===== config.mk =====
export PLATFORM = asap7
export DESIGN_NAME = gtx_link_supervisor
export DESIGN_NICKNAME = d
export VERILOG_FILES = /design/src/rtl/gtx_link_supervisor.sv
export SDC_FILE = /design/constraint.sdc
export NUM_CORES = 1
export LEC_CHECK = 0
export BUFFER_PORTS_ARGS = -buffer_cell BUFx4_ASAP7_75t_R
export CAP_MARGIN = 20
export CORE_MARGIN = 1
export CORE_UTILIZATION = 66
export CORNER = TC
export DETAILED_ROUTE_END_ITERATION = 6
export PLACE_DENSITY = 0.95
export SYNTH_ARGS = -nofsm -noshare
export SYNTH_HDL_FRONTEND = slang
export SYNTH_SLANG_ARGS = --single-unit

===== constraint.sdc =====
# times in ps, capacitances in fF
create_clock -name clk -period 1070 [get_ports clk]
set_clock_uncertainty 15 [all_clocks]
set_input_delay 160.5 -clock clk [delete_from_list [all_inputs] [get_ports clk]]
set_output_delay 160.5 -clock clk [all_outputs]
set_load 10 [all_outputs]

===== src/rtl/gtx_link_supervisor.sv =====
// gtx_link_supervisor
//   Brings up and recovers one GTX serial link. It pulses a request to the GTX
//   reset generator and waits for the generator's start indication. It then
//   qualifies PLL lock and RX alignment over a stable window. Timeouts and link
//   loss cause a bounded number of retries before the link is declared failed.
//
// Ports
//   clk          system clock
//   rst_in       synchronous active-high reset
//   force_reset  user re-initialise request, acts on its rising edge
//   gt_start     start indication from the GTX reset generator (clk domain)
//   pll_lock     GTX PLL lock (asynchronous, 2-flop synchronised here)
//   rx_aligned   RX alignment (asynchronous, 2-flop synchronised here)
//   rst_request  registered request to the GTX reset generator
//   link_up      link qualified and up
//   link_fail    retries exhausted; held until force_reset edge or rst_in
//   retry_cnt    retries since the last UP or force_reset
//   state        FSM state: IDLE=0 REQ=1 WAIT_START=2 WAIT_LINK=3 UP=4 FAIL=5
module gtx_link_supervisor #(
  parameter int unsigned REQ_CYCLES    = 16,
  parameter int unsigned START_TIMEOUT = 200000000,
  parameter int unsigned LINK_TIMEOUT  = 10000000,
  parameter int unsigned STABLE_CYCLES = 1024,
  parameter int unsigned MAX_RETRIES   = 7
) (
  input  logic       clk,
  input  logic       rst_in,
  input  logic       force_reset,
  input  logic       gt_start,
  input  logic       pll_lock,
  input  logic       rx_aligned,
  output logic       rst_request,
  output logic       link_up,
  output logic       link_fail,
  output logic [3:0] retry_cnt,
  output logic [2:0] state
);

  typedef enum logic [2:0] {
    IDLE       = 3'd0,
    REQ        = 3'd1,
    WAIT_START = 3'd2,
    WAIT_LINK  = 3'd3,
    UP         = 3'd4,
    FAIL       = 3'd5
  } state_t;

  state_t      state_q, state_d;
  logic [31:0] timer_q, timer_d;
  logic [31:0] stable_q, stable_d;
  logic [3:0]  retry_q, retry_d;
  logic        rst_request_q, link_up_q, link_fail_q;
  logic        force_prev_q, force_edge_q;
  logic        do_retry;
  logic        link_ok;

  // Two-flop synchronisers for the asynchronous status inputs.
  // Bit 0 is pll_lock and bit 1 is rx_aligned.
  logic [1:0] async_in;
  logic [1:0] meta_q;
  logic [1:0] sync_q;
  assign async_in = {rx_aligned, pll_lock};

  for (genvar gi = 0; gi < 2; gi++) begin : g_sync
    always_ff @(posedge clk) begin
      if (rst_in) begin
        meta_q[gi] <= 1'b0;
        sync_q[gi] <= 1'b0;
      end else begin
        meta_q[gi] <= async_in[gi];
        sync_q[gi] <= meta_q[gi];
      end
    end
  end

  assign link_ok = sync_q[0] & sync_q[1];

  always_comb begin
    state_d  = state_q;
    retry_d  = retry_q;
    do_retry = 1'b0;

    case (state_q)
      IDLE:       state_d = REQ;
      REQ:        if (timer_q == 32'(REQ_CYCLES - 1)) state_d = WAIT_START;
      WAIT_START: begin
        // A start indication on the timeout cycle still counts as success.
        if (gt_start)                                 state_d  = WAIT_LINK;
        else if (timer_q == 32'(START_TIMEOUT - 1))   do_retry = 1'b1;
      end
      WAIT_LINK: begin
        // gt_start was high on entry, so a low level here means it fell.
        // The stable counter reaches STABLE_CYCLES on the edge that moves to UP.
        if (!gt_start)                                do_retry = 1'b1;
        else if (link_ok && stable_q == 32'(STABLE_CYCLES - 1)) state_d = UP;
        else if (timer_q == 32'(LINK_TIMEOUT - 1))    do_retry = 1'b1;
      end
      UP:         if (!link_ok || !gt_start) do_retry = 1'b1;
      FAIL:       state_d = FAIL;
      default:    state_d = IDLE;
    endcase

    // The FAIL check uses equality, so retry_cnt cannot pass MAX_RETRIES.
    if (do_retry) begin
      if (retry_q == 4'(MAX_RETRIES)) begin
        state_d = FAIL;
      end else begin
        retry_d = retry_q + 4'd1;
        state_d = REQ;
      end
    end

    if (state_q != UP && state_d == UP) retry_d = 4'd0;

    // A force edge overrides everything except rst_in. It restarts REQ from
    // zero even if the FSM is already in REQ.
    if (force_edge_q) begin
      state_d = REQ;
      retry_d = 4'd0;
    end

    // The timer clears on every state entry, including a forced REQ re-entry.
    if (force_edge_q || state_d != state_q)
      timer_d = 32'd0;
    else if (state_q == REQ || state_q == WAIT_START || state_q == WAIT_LINK)
      timer_d = timer_q + 32'd1;
    else
      timer_d = 32'd0;

    stable_d = (state_q == WAIT_LINK && link_ok) ? stable_q + 32'd1 : 32'd0;
  end

  always_ff @(posedge clk) begin
    if (rst_in) begin
      state_q       <= IDLE;
      timer_q       <= 32'd0;
      stable_q      <= 32'd0;
      retry_q       <= 4'd0;
      rst_request_q <= 1'b0;
      link_up_q     <= 1'b0;
      link_fail_q   <= 1'b0;
      force_prev_q  <= 1'b0;
      force_edge_q  <= 1'b0;
    end else begin
      state_q       <= state_d;
      timer_q       <= timer_d;
      stable_q      <= stable_d;
      retry_q       <= retry_d;
      // Outputs are decoded from the next state, so they change on the same
      // edge as the state.
      rst_request_q <= (state_d == REQ);
      link_up_q     <= (state_d == UP);
      link_fail_q   <= (state_d == FAIL);
      force_prev_q  <= force_reset;
      force_edge_q  <= force_reset & ~force_prev_q;
    end
  end

  assign rst_request = rst_request_q;
  assign link_up     = link_up_q;
  assign link_fail   = link_fail_q;
  assign retry_cnt   = retry_q;
  assign state       = state_q;

endmodule


== Yosys cells after proc, flatten, opt, wreduce, memory -nomap -nowiden ==
Index checks and enable logic that the tools add are counted.
Cells by class
  add/sub/neg operators: 3
  equality and inequality tests: 16
  mux-type cells: 15
  bitwise operators: 6
  reduce and logical (&&, ||, !) cells: 14
Operators with widths (count)
  32-bit by 1-bit adder with 32-bit output, second input constant: 2
  32-bit by 10-bit equality test with 1-bit output, second input constant: 1
  32-bit by 24-bit equality test with 1-bit output, second input constant: 1
  32-bit by 28-bit equality test with 1-bit output, second input constant: 1
  32-bit by 4-bit equality test with 1-bit output, second input constant: 1
  3-bit two-way mux: 7
  3-bit one-hot mux with 6 select lines: 1
  3-bit equality test, second input constant: 5
  3-bit by 1-bit equality test with 1-bit output, second input constant: 2
  3-bit by 2-bit equality test with 1-bit output, second input constant: 2
  1-bit two-way mux: 6
  3-bit OR reduction: 2
  4-bit by 1-bit adder with 4-bit output, second input constant: 1
  4-bit by 3-bit equality test with 1-bit output, second input constant: 1
  1-bit logical OR: 4
  1-bit inverter: 4
  1-bit logical AND: 3
  3-bit zero test: 1
  3-bit inequality test: 1
  3-bit inequality test, second input constant: 1
  1-bit one-hot mux with 3 select lines: 1
  1-bit bitwise AND: 2
  1-bit zero test: 2
  2-bit AND reduction: 1
  2-bit OR reduction: 1
Storage, ports and cells
  flip-flop bits (word level): 80
  input bits: 6
  logic and storage cells: 67

== Longest topological paths before layout ==
Gate-level depths: netlist of run 1.
  word-level depth: 10
  gate-level depth with buffers: 10
  depth with buffers taken out: 7

== Worst setup path after synthesis of run 1 ==
Ideal clock, no wire load.
  kind: input to register
  start point: input gt_start
  end point: register timer_q[27]
  setup time: 20.2 ps
  arrival: 436.7 ps
  slack: 598.1 ps
  cell stages on the path: 8
  path buffers: 1
  path through: OR4x1 OR4x1 OR5x1 OA211x2 AOI21x1 AO32x2 BUFx6f AND3x2
Between the ends
  cells in the longest elaborated chain, start to end: 9
  elaborated cells between the ends (all ways): 14
RTL lines
  start: declaration: line 29  | input logic gt_start,
  1-bit zero test: line 98  | UP: if (!link_ok || !gt_start) do_retry = 1'b1;
  1-bit logical OR: line 98
  1-bit two-way mux: line 98
  1-bit one-hot mux with 3 select lines: line 83  | case (state_q)
  3-bit two-way mux (*): line 104  | if (do_retry) begin
  3-bit two-way mux (*): line 117  | if (force_edge_q) begin
  3-bit inequality test (*): line 123  | if (force_edge_q || state_d != state_q)
  1-bit logical OR (*): line 123
  3-bit OR reduction (no source line) (*)
  end signal: assignment: line 146  | timer_q <= timer_d;
  end: declaration: line 49  | logic [31:0] timer_q, timer_d;
Every way passes the cells marked *; elsewhere a longest branch is shown, timed or not.
A chain may end at the register's enable or synchronous reset.

== Final worst setup path of run 1 ==
  start point: register timer_q[0]
  end point: register timer_q[4]
Between the ends
  cells in the longest elaborated chain, start to end: 10
  elaborated cells between the ends (all ways): 17
RTL lines
  32-bit by 24-bit equality test with 1-bit output: line 96  | else if (timer_q == 32'(LINK_TIMEOUT - 1)) do_retry = 1'b1;
  1-bit two-way mux: line 96
  1-bit two-way mux: line 95  | else if (link_ok && stable_q == 32'(STABLE_CYCLES - 1)) state_d = UP;
  1-bit two-way mux: line 94  | if (!gt_start) do_retry = 1'b1;
  1-bit one-hot mux with 3 select lines: line 83
  3-bit two-way mux: line 104
  3-bit two-way mux: line 117
  3-bit inequality test: line 123
  1-bit logical OR: line 123
  3-bit OR reduction (no source line)
Parallel ways exist; a longest one is shown, timed or not.

==> results of run 1 <==
==> per-stage QoR <==
stage	power, uW	std cells
2_1_floorplan	96.6	378
3_3_place_gp	97.5	445
3_5_place_dp	97.5	445
4_1_cts	156	461
5_1_grt	159	461
6_report	156	461
==> worst max-delay path, cell delays in order, from the launching register on <==
cell and delay, ps:
DFFHQNx1 77, OR5x1 70, OR5x1 79, OR5x1 63, OA211x2 51, AOI21x1 13, AO32x2 71, AND3x2 44
==> cell usage after synthesis (10+ instances only) <==
cell,n,area (um^2)
AND2x2,34,2.97
AND3x1,34,2.97
AND3x2,14,1.43
AND4x1,14,1.43
DFFHQNx1,80,23.3
INVx1,19,0.831
NAND2x1,22,1.92
OAI21x1,24,2.80
OR2x2,15,1.31
OR3x1,30,2.62
OR4x1,10,1.02
XOR2x2,21,3.37
==> power groups by stage <==
stage / Sequential, uW / Combinational [uW] / Clock (uW)
final: 88.7 / 4.82 / 62.2
after floorplan: 92.6 / 3.91 / 0
after CTS: 88.7 / 4.81 / 62.7
after global routing: 88.7 / 4.99 / 65.0
after global placement: 92.7 / 4.75 / 0
after detailed placement: 92.7 / 4.80 / 0
==> flip-flops by register name, indices dropped and copies added (netlist names) <==
signal	count
force_edge_q	1
force_prev_q	1
link_fail	1
link_up	1
meta_q	2
retry_cnt	4
rst_request	1
stable_q	32
state	3
sync_q	2
timer_q	32
==> per-layer routing <==
metal / wire [um] / share of wire, % / vias up
M1: - / - / 1364
M2: 325 / 40 / 1831
M3: 400 / 50 / 176
M4: 64 / 8.0 / 15
M5: 15 / 1.9 / 0
M6: 0 / 0 / 0
M7: 0 / 0 / -
==> cell type report <==
cell class	count	area [um^2]	share of cell area, %
clock inverter	2	0.175	0.305
timing repair buffer	15	1.53	2.67
tap	64	1.87	3.25
inverter	19	0.831	1.45
multi-input combinational	267	27.8	48.5
sequential	80	23.3	40.7
clock buffer	14	1.79	3.13
==> cell families (layout without fill, tap and decap cells) <==
| logic type | count (synthesis) | in the layout |
|---|---|---|
| and+or+nand+nor | 198 | 198 |
| DFF | 80 | 80 |
| xor gates and xnor gates | 23 | 23 |
| buffers and inverters | 31 | 50 |
| AOI/OAI and AO/OA | 46 | 46 |
==> worst max-delay path by stage <==
| stage | start | end | slack [ps] | cells past startpoint |
|---|---|---|---|---|
| 2_1_floorplan | gt_start | timer_q[27]$_SDFF_PP0_ | 598 | 8 |
| 3_3_place_gp | gt_start | timer_q[12]$_SDFF_PP0_ | 535 | 8 |
| 3_5_place_dp | gt_start | timer_q[24]$_SDFF_PP0_ | 530 | 8 |
| 4_1_cts | timer_q[0]$_SDFF_PP0_ | timer_q[24]$_SDFF_PP0_ | 569 | 7 |
| 5_1_grt | timer_q[0]$_SDFF_PP0_ | timer_q[4]$_SDFF_PP0_ | 554 | 7 |
| 6_report | timer_q[0]$_SDFF_PP0_ | timer_q[4]$_SDFF_PP0_ | 559 | 7 |
==> cells in the final DEF (no fill, tap or decap), types with 2 or more instances in the layout <==
cell type,count
OA211x2,8
OR2x2,15
AO21x1,3
AND3x1,34
OR3x1,30
AND3x2,14
BUFx2,11
BUFx24,2
AND2x2,34
NOR3x1,2
OAI21x1,24
DFFHQNx1,80
AOI21x1,3
NOR2x1,8
OR4x1,10
XNOR2x2,2
OR5x1,8
AND4x1,14
INVx1,19
XOR2x2,21
OA21x2,3
AND5x1,5
BUFx4,15
NAND2x1,22
==> results.yml, run 1 <==
placed_design:
  dpl.hpwl_um: 570
  place_area_um2: 55.4
  portBuffers: 15
  gp_congestion: 0.535
  dp_worst_setup_slack_ps: 530
pwr:
  p_seq_share_pct: 57.0
  p_leak_uw: 0.0556
  p_sw_uw: 34.2
  cellInternalPower_uw: 121
  p_per_area_nw_per_um2: 2710
  vdd_drop_max_uv: 1140
  comb_power_share_pct: 3.1
  switching_share_pct: 21.9
  clockPowerShare_pct: 39.9
sta:
  hold_viol_final: 0
  rsz0062_at_grt: "no"
  holdWs_ps: 32.4
  fin_ws_ps: 559
  fmax_mhz: 1960
  setup_viol: 0
  slew_headroom_pct: 35.3
  fin_setup_tns_ps: 0
  period_minus_slack_ps: 511
  tightest_slew_ps: 207
  finalCritPeriodShare_pct: 47.7
  drv_slew: 0
logic_synthesis:
  synthArstFlopShare_pct: 0
  synth-simple-area-share_pct: 35.0
  synthXorXnorAreaFrac_pct: 6.95
  ys.flop_type: "DFFHQNx1"
  synth_compound_area_share_pct: 10.4
  synth_cells: 378
  yosysSeqAreaShare_pct: 44.0
  ys_ff_latch: 80
  synthAdderAreaFrac_pct: 0
  ys_warn_count: 1
  synth_comb_area_leader: "simple AND/OR/NAND/NOR gates"
  yosysUniqueCellTypes: 31
  synth_fp_nets: 384
  netlist_area_um2: 53.0
  avgSynthCellArea_um2: 0.140
cts:
  postCtsSetupBuffers: 0
  cts_sinks: 80
  cts_htree_levels: 3
  cts_buffer_depth: 2
  clk_pin_slew_ps: 39
  clk_latency_ps: 68
  clockRootBuffer: "BUFx2"
  tritoncts: "done"
  cts_hold_buffers: 0
  cts_resized: 0
  cts_inserted_buffers: 9
critical_path:
  crit_type: "reg2reg"
  endpoint_kind: "register"
  ff2ff_path_depth: 7
  cp_data_arrival_time_ps: 548
  path_max_fanout: 32
  crit-reg2reg-launch: "timer_q[0]$_SDFF_PP0_"
  reg2reg_slack_ps: 559
  r2r-end: "timer_q[4]$_SDFF_PP0_"
  worstPathRequired_ps: 1108
  cp-start-kind: "register"
finish:
  num-nets-final: 398
  layout-drive-gt1-share_pct: 33.2
  nFillCells: 345
  area_growth_pct: 8.11
  n_antenna_cell: 0
  postLayoutCoreUtil_pct: 74.5
  design_area_um2: 57.3
global_routing:
  use_m4_pct: 2.69
  grt_remaining_overflow: 0
  grt_max_degree: 33
  grt-busiest-layer: "M2"
  grt_pass1_wl_um: 1360
  grtUsageTotal_pct: 8.54
  m2_usage_pct: 18.9
  use_m3_pct: 17.2
  grt_pass1_vias: 3177
min_path:
  whs_path_depth: 1
  hp-start: "meta_q[1]$_SDFF_PP0_"
  hold_path_class: "reg2reg"
  min_to: "sync_q[1]$_SDFF_PP0_"
detailed_routing:
  ant_nets: 0
  wire_per_inst_um: 1.74
  drc: 0
  dr.first_iter.drc_count: 77
  vias: 3386
  drt_pass1_iterations: 4
  via_per_inst: 7.34
  drt_wl_total_um: 804
die:
  fp.dieH_um: 11.0
  core-area_um2: 77.0
  num_rows: 32
  design.die.area_um2: 120
  die_w_um: 11.0
  io_pins: 16
  start_util_pct: 68.9
job:
  cap_violations: 0
run_status:
  status: "finished, final reports clean"
(Power assumes the default switching activity.)
==> run 2, diff against run 1 <==
--- a/config.mk
+++ b/config.mk
@@ -8,10 +8,10 @@
 export BUFFER_PORTS_ARGS = -buffer_cell BUFx4_ASAP7_75t_R
 export CAP_MARGIN = 20
 export CORE_MARGIN = 1
-export CORE_UTILIZATION = 66
+export CORE_UTILIZATION = 61
 export CORNER = TC
 export DETAILED_ROUTE_END_ITERATION = 6
-export PLACE_DENSITY = 0.95
+export PLACE_DENSITY = 0.91
 export SYNTH_ARGS = -nofsm -noshare
 export SYNTH_HDL_FRONTEND = slang
 export SYNTH_SLANG_ARGS = --single-unit
==> constraint.sdc (replaced) <==
# times in ps, capacitances in fF
create_clock -name clk -period 475 [get_ports clk]
set_clock_uncertainty 15 [all_clocks]
set_input_delay 71.25 -clock clk [delete_from_list [all_inputs] [get_ports clk]]
set_output_delay 71.25 -clock clk [all_outputs]
set_load 10 [all_outputs]
==> run 2 against run 1 <==
Effect of this change:
- worst setup slack got worse by 540 ps
- final area increased by 1.8%
- wire length grew 1.5%
- total power up 140%
- via count rose by 0.44%
- critical endpoint unchanged
- highest routed layer unchanged
==> results.yml, run 2 (synthesized netlist as in run 1, its figures left out) <==
run_status:
  status: "finished, final reports clean"
die:
  io_pins: 16
  design.die.area_um2: 128
  die_w_um: 11.3
  fp.dieH_um: 11.3
  core-area_um2: 85.3
  start_util_pct: 62.2
  num_rows: 34
critical_path:
  reg2reg_slack_ps: 17
  r2r-end: "timer_q[4]$_SDFF_PP0_"
  worstPathRequired_ps: 513
  ff2ff_path_depth: 7
  path_max_fanout: 32
  crit_start: "timer_q[0]$_SDFF_PP0_"
  cp-start-kind: "register"
  cp_data_arrival_time_ps: 496
  crit-reg2reg-launch: "timer_q[0]$_SDFF_PP0_"
  endpoint_kind: "register"
  crit_type: "reg2reg"
  endpoint: "timer_q[4]$_SDFF_PP0_"
finish:
  multi_input_area_um2: 27.8
  postLayoutCoreUtil_pct: 68.5
  layout-drive-gt1-share_pct: 34.2
  n_antenna_cell: 0
  num-nets-final: 404
  regArea_um2: 23.3
  final_cell_mix: "DFFHQNx1 (80), AND3x1 (34), AND2x2 (34), OR3x1 (30), OAI21x1 (24)"
  layout_commonest_cell: "DFFHQNx1"
  nFillCells: 395
  area_growth_pct: 10.1
pwr:
  power_uw: 376
  p_leak_uw: 0.0574
  p_per_area_nw_per_um2: 6430
  vdd_drop_max_uv: 3020
detailed_routing:
  dr.first_iter.drc_count: 104
  drc: 0
  wl_m2_um: 328
  wire_per_inst_um: 1.73
  vias: 3401
  highest_layer: "M5"
  via_per_inst: 7.22
  drt_pass1_iterations: 4
  m4WireLength_um: 65
  wl_m3_um: 402
  drt_wl_total_um: 816
  ant_nets: 0
cts:
  clockRootBuffer: "BUFx2"
  cts_buffer_depth: 2
  tritoncts: "done"
  cts_sinks: 80
  clk_pin_slew_ps: 41
  cts_inserted_buffers: 9
  postCtsSetupBuffers: 0
  cts_htree_levels: 3
  clk_latency_ps: 67
sta:
  drv_slew: 0
  fin_setup_tns_ps: 0
  slew_headroom_pct: 63.6
  fmax_mhz: 2180
  setup_viol: 0
  period_minus_slack_ps: 458
  rsz0062_at_grt: "no"
  hold_viol_final: 0
  finalCritPeriodShare_pct: 96.4
  tightest_slew_ps: 117
global_routing:
  grtUsageTotal_pct: 8.38
  grt_remaining_overflow: 0
  grt_pass1_vias: 3292
  grt_max_degree: 33
  grt_pass1_wl_um: 1410
placed_design:
  gp_congestion: 0.529
  portBuffers: 15
  dpl.hpwl_um: 577
min_path:
  hp-start: "force_reset"
  hold_path_class: "in2reg"
job:
  cap_violations: 0
## run 2: changes by cell type in the layout (fill, tap and decap cells not counted), sizes merged
cell / before / now
BUF: 29 / 36
INV: 21 / 20
## run 2: routing by layer
metal  track usage (%)  vias up
M1                   -     1376
M2                19.2     1826
M3                16.5      173
M4                2.15       26
M5                3.13        0
M6                   0        0
M7                   0        -
## run 2: worst max-delay path, stage by stage (launching register included)
cell	delay, ps
DFFHQNx1	77
OR5x1	52
OR5x1	53
OR5x1	56
OA211x2	51
AOI21x1	13
AO32x2	70
AND3x2	45
## run 2: report_power, final
part           switching, uW  total [uW]  internal (uW)
Clock                   70.0         165           95.0
Combinational           6.38        11.0           4.55
Sequential              1.18         200            198
## run 2: repair_timing
| item | CTS | global route |
|---|---|---|
| endpoints found under the hold margin | 0 | 2 |
| hold buffers | 0 | 1 |
| resized for setup | 0 | 0 |
## run 2: area by class of cell
| type | instances | share of cell area [%] |
|---|---|---|
| inverter | 19 | 1.42 |
| sequential | 80 | 40.0 |
| clock inverter | 1 | 0.125 |
| multi-input combinational | 267 | 47.6 |
| tap | 68 | 3.40 |
| clock buffer | 15 | 3.97 |
| timing repair buffer | 21 | 3.50 |
## run 2: worst min path at each step
stage | end | slack, ps | cells past startpoint
3_5_place_dp | sync_q[1]$_SDFF_PP0_ | 35 | 1
3_3_place_gp | sync_q[0]$_SDFF_PP0_ | 34 | 1
2_1_floorplan | sync_q[0]$_SDFF_PP0_ | 33 | 1
5_1_grt | force_edge_q$_SDFF_PP0_ | 2 | 2
6_report | force_edge_q$_SDFF_PP0_ | 6 | 2
4_1_cts | sync_q[0]$_SDFF_PP0_ | 2 | 2
## run 2: through the flow
| step | worst slack, ps | hold slack, ps | instances | cell area (um^2) |
|---|---|---|---|---|
| after floorplan | 27.8 | 32.7 | 378 | 53.0 |
| after global placement | 29.3 | 33.9 | 454 | 55.9 |
| after detailed placement | 23.3 | 34.5 | 454 | 55.9 |
| after CTS | 25.0 | 1.58 | 470 | 58.3 |
| after global routing | 8.03 | 1.70 | 471 | 58.4 |
| final | 17.3 | 6.23 | 471 | 58.4 |
==> run 3, diff against run 2 <==
--- a/config.mk
+++ b/config.mk
@@ -5,13 +5,14 @@
 export SDC_FILE = /design/constraint.sdc
 export NUM_CORES = 1
 export LEC_CHECK = 0
+export ABC_AREA = 1
 export BUFFER_PORTS_ARGS = -buffer_cell BUFx4_ASAP7_75t_R
 export CAP_MARGIN = 20
 export CORE_MARGIN = 1
-export CORE_UTILIZATION = 61
+export CORE_UTILIZATION = 63
 export CORNER = TC
 export DETAILED_ROUTE_END_ITERATION = 6
-export PLACE_DENSITY = 0.91
+export PLACE_DENSITY = 0.93
 export SYNTH_ARGS = -nofsm -noshare
 export SYNTH_HDL_FRONTEND = slang
 export SYNTH_SLANG_ARGS = --single-unit
==> run 3 against run 2 <==
Effect of this change:
- clock power rose by 2%
- non-clock buffer count shrank 3
- total power grew 3.8%
- final area rose by 32%
- synthesized cell count rose by 44%
- wire length increased by 24%
- sequential share of layout area down 9.6 points
- critical path depth up 4
==> results.yml, run 3 <==
sta:
  slew_headroom_pct: 41.5
  fmax_mhz: 2430
  rsz0062_at_grt: "no"
  drv_slew: 0
  hold_viol_final: 0
  setup_viol: 0
  fin_setup_tns_ps: 0
  period_minus_slack_ps: 411
  tightest_slew_ps: 187
  finalCritPeriodShare_pct: 86.5
logic_synthesis:
  synth_commonest_cells: "NAND2x1 (84), DFFHQNx1 (80), INVx1 (79)"
  ys_warn_count: 1
  yosysSeqAreaShare_pct: 32.3
  yosysUniqueCellTypes: 32
  synthTopCellsByArea: "DFFHQNx1 (32%), NOR3x2 (12%), NAND2x1 (10%)"
  synth_top_area_share_pct: 32.3
  netlist_area_um2: 72.3
  synthArstFlopShare_pct: 0
  ys_ff_latch: 80
  synth_top_area_cell: "DFFHQNx1"
  synth.most_common_cell: "NAND2x1"
  synth_cells: 546
  synth_fp_nets: 552
  avgSynthCellArea_um2: 0.132
  ys.flop_type: "DFFHQNx1"
die:
  io_pins: 16
  fp.dieH_um: 12.7
  core-area_um2: 112
  start_util_pct: 64.6
  design.die.area_um2: 162
  die_w_um: 12.7
  num_rows: 39
detailed_routing:
  wire_per_inst_um: 1.56
  vias: 4123
  drt_wl_total_um: 1010
  drc: 0
  drt_pass1_iterations: 4
  dr.first_iter.drc_count: 89
  via_per_inst: 6.38
  ant_nets: 0
critical_path:
  endpoint_kind: "register"
  cp_slowest_cell: "DFFHQNx1"
  path_max_fanout: 32
  crit_type: "reg2reg"
  cp_common_cell: "NAND2x1"
  reg2reg_slack_ps: 64
  worstPathRequired_ps: 517
  crit_path_cell_trace: "NAND2x1 -> NOR2x1 -> NAND2x1 -> NOR2x1 -> NAND2x1 -> AOI21x1 -> NAND2x1 -> NOR3x1 -> OAI21x1 -> BUFx6f -> NOR3x2"
  cp-start-kind: "register"
  max_stage_delay_ps: 69
  cp_data_arrival_time_ps: 453
min_path:
  hold_path_class: "in2reg"
finish:
  final_cell_mix: "NAND2x1 (84), DFFHQNx1 (80), INVx1 (79), NOR2x1 (74), AND3x1 (46)"
  fin_cells: 646
  area_growth_pct: 6.23
  layout-drive-gt1-share_pct: 22.4
  n_antenna_cell: 0
  layout_commonest_cell: "NAND2x1"
  num-nets-final: 569
pwr:
  switching_share_pct: 22.3
  p_leak_uw: 0.0654
  power_uw: 390
  clockPowerShare_pct: 43.4
  p_sw_uw: 87.0
  p_per_area_nw_per_um2: 5080
  cellInternalPower_uw: 303
  vdd_drop_max_uv: 4250
  comb_power_share_pct: 5.2
  p_seq_share_pct: 51.3
global_routing:
  grtUsageTotal_pct: 8.27
  grt_pass1_wl_um: 1780
  grt_pass1_vias: 4050
  grt_remaining_overflow: 0
  grt_max_degree: 33
placed_design:
  dpl.hpwl_um: 756
  gp_congestion: 0.530
  dp.cells: 630
  portBuffers: 15
cts:
  cts_hold_buffers: 0
  clockRootBuffer: "BUFx4"
  cts_sinks: 80
  clk_pin_slew_ps: 25
  cts_inserted_buffers: 9
  cts_resized: 0
  cts_buffer_depth: 2
  postCtsSetupBuffers: 0
  clk_latency_ps: 66
  tritoncts: "done"
  cts_htree_levels: 3
job:
  cap_violations: 0
run_status:
  status: "finished, final reports clean"
==> run 3: changes by cell type in the layout (fill, tap and decap cells not counted), sizes merged, moves of 12 or more <==
| cell | delta |
|---|---|
| OAI21 | -12 |
| OR3 | -21 |
| AO21 | +13 |
| AND2 | -20 |
| NOR2 | +70 |
| NAND2 | +63 |
| NOR3 | +35 |
| INV | +65 |
==> run 3: cells by family (layout without fill, tap and decap cells) <==
group | count (synthesis) | after routing | synth area share [%]
AND/OR/NAND/NOR | 297 | 297 | 47.0
buffers and inverters | 96 | 118 | 8.16
flip-flops | 80 | 80 | 32.3
AO/OA/AOI/OAI | 48 | 48 | 7.06
XOR/XNOR | 25 | 25 | 5.54
==> run 3: through the flow <==
step	hold WS, ps	setup slack (ps)	cell area (um^2)	util (%)
floorplan	33.7	106	72.3	-
global placement	33.9	73.7	74.4	66.4
detailed placement	35.2	71.1	74.4	66.4
CTS	9.41	79.8	76.8	68.6
global route	6.50	52.7	76.8	68.6
finish	11.7	64.2	76.8	68.6
==> run 3: worst max-delay path, delay by kind of cell, from the launching register on <==
kind / cells / cell delay (ps)
buffers and inverters: 1 / 54
AOI/OAI and AO/OA: 2 / 32
and+or+nand+nor: 8 / 190
DFF: 1 / 69
==> run 3: per-layer routing <==
metal | vias up | track usage [%] | wire length, um
M5 | 0 | 2.70 | 26
M3 | 150 | 17.2 | 526
M6 | 0 | 0 | 0
M4 | 30 | 2.64 | 67
M2 | 2212 | 17.8 | 388
M1 | 1731 | - | -
M7 | - | 0 | 0
==> run 3: final timing paths <==
path | startpoint | to | depth (start not counted)
setup / recovery | timer_q[28]$_SDFF_PP0_ | timer_q[21]$_SDFF_PP0_ | 11
hold / removal | rst_in | sync_q[1]$_SDFF_PP0_ | 2
setup reg to reg | timer_q[28]$_SDFF_PP0_ | timer_q[21]$_SDFF_PP0_ | 11
hold reg to reg | meta_q[0]$_SDFF_PP0_ | sync_q[0]$_SDFF_PP0_ | 1
==> run 3: power groups by stage <==
| stage | combinational (uW) | sequential (uW) | clock (uW) |
|---|---|---|---|
| after floorplan | 20.6 | 209 | 0 |
| after global placement | 20.2 | 209 | 0 |
| after detailed placement | 20.4 | 209 | 0 |
| after CTS | 20.6 | 200 | 171 |
| after global routing | 21.3 | 200 | 177 |
| final | 20.5 | 200 | 169 |
==> run 3: layout make-up <==
cell class	instances	area (um^2)
clock buffers	15	2.35
fillers	521	35.2
flip-flops and latches	80	23.3
repair buffers	18	1.91
multi-input cells	370	43.1
clock inverters	1	0.102
well taps	78	2.27
inverters	84	3.78
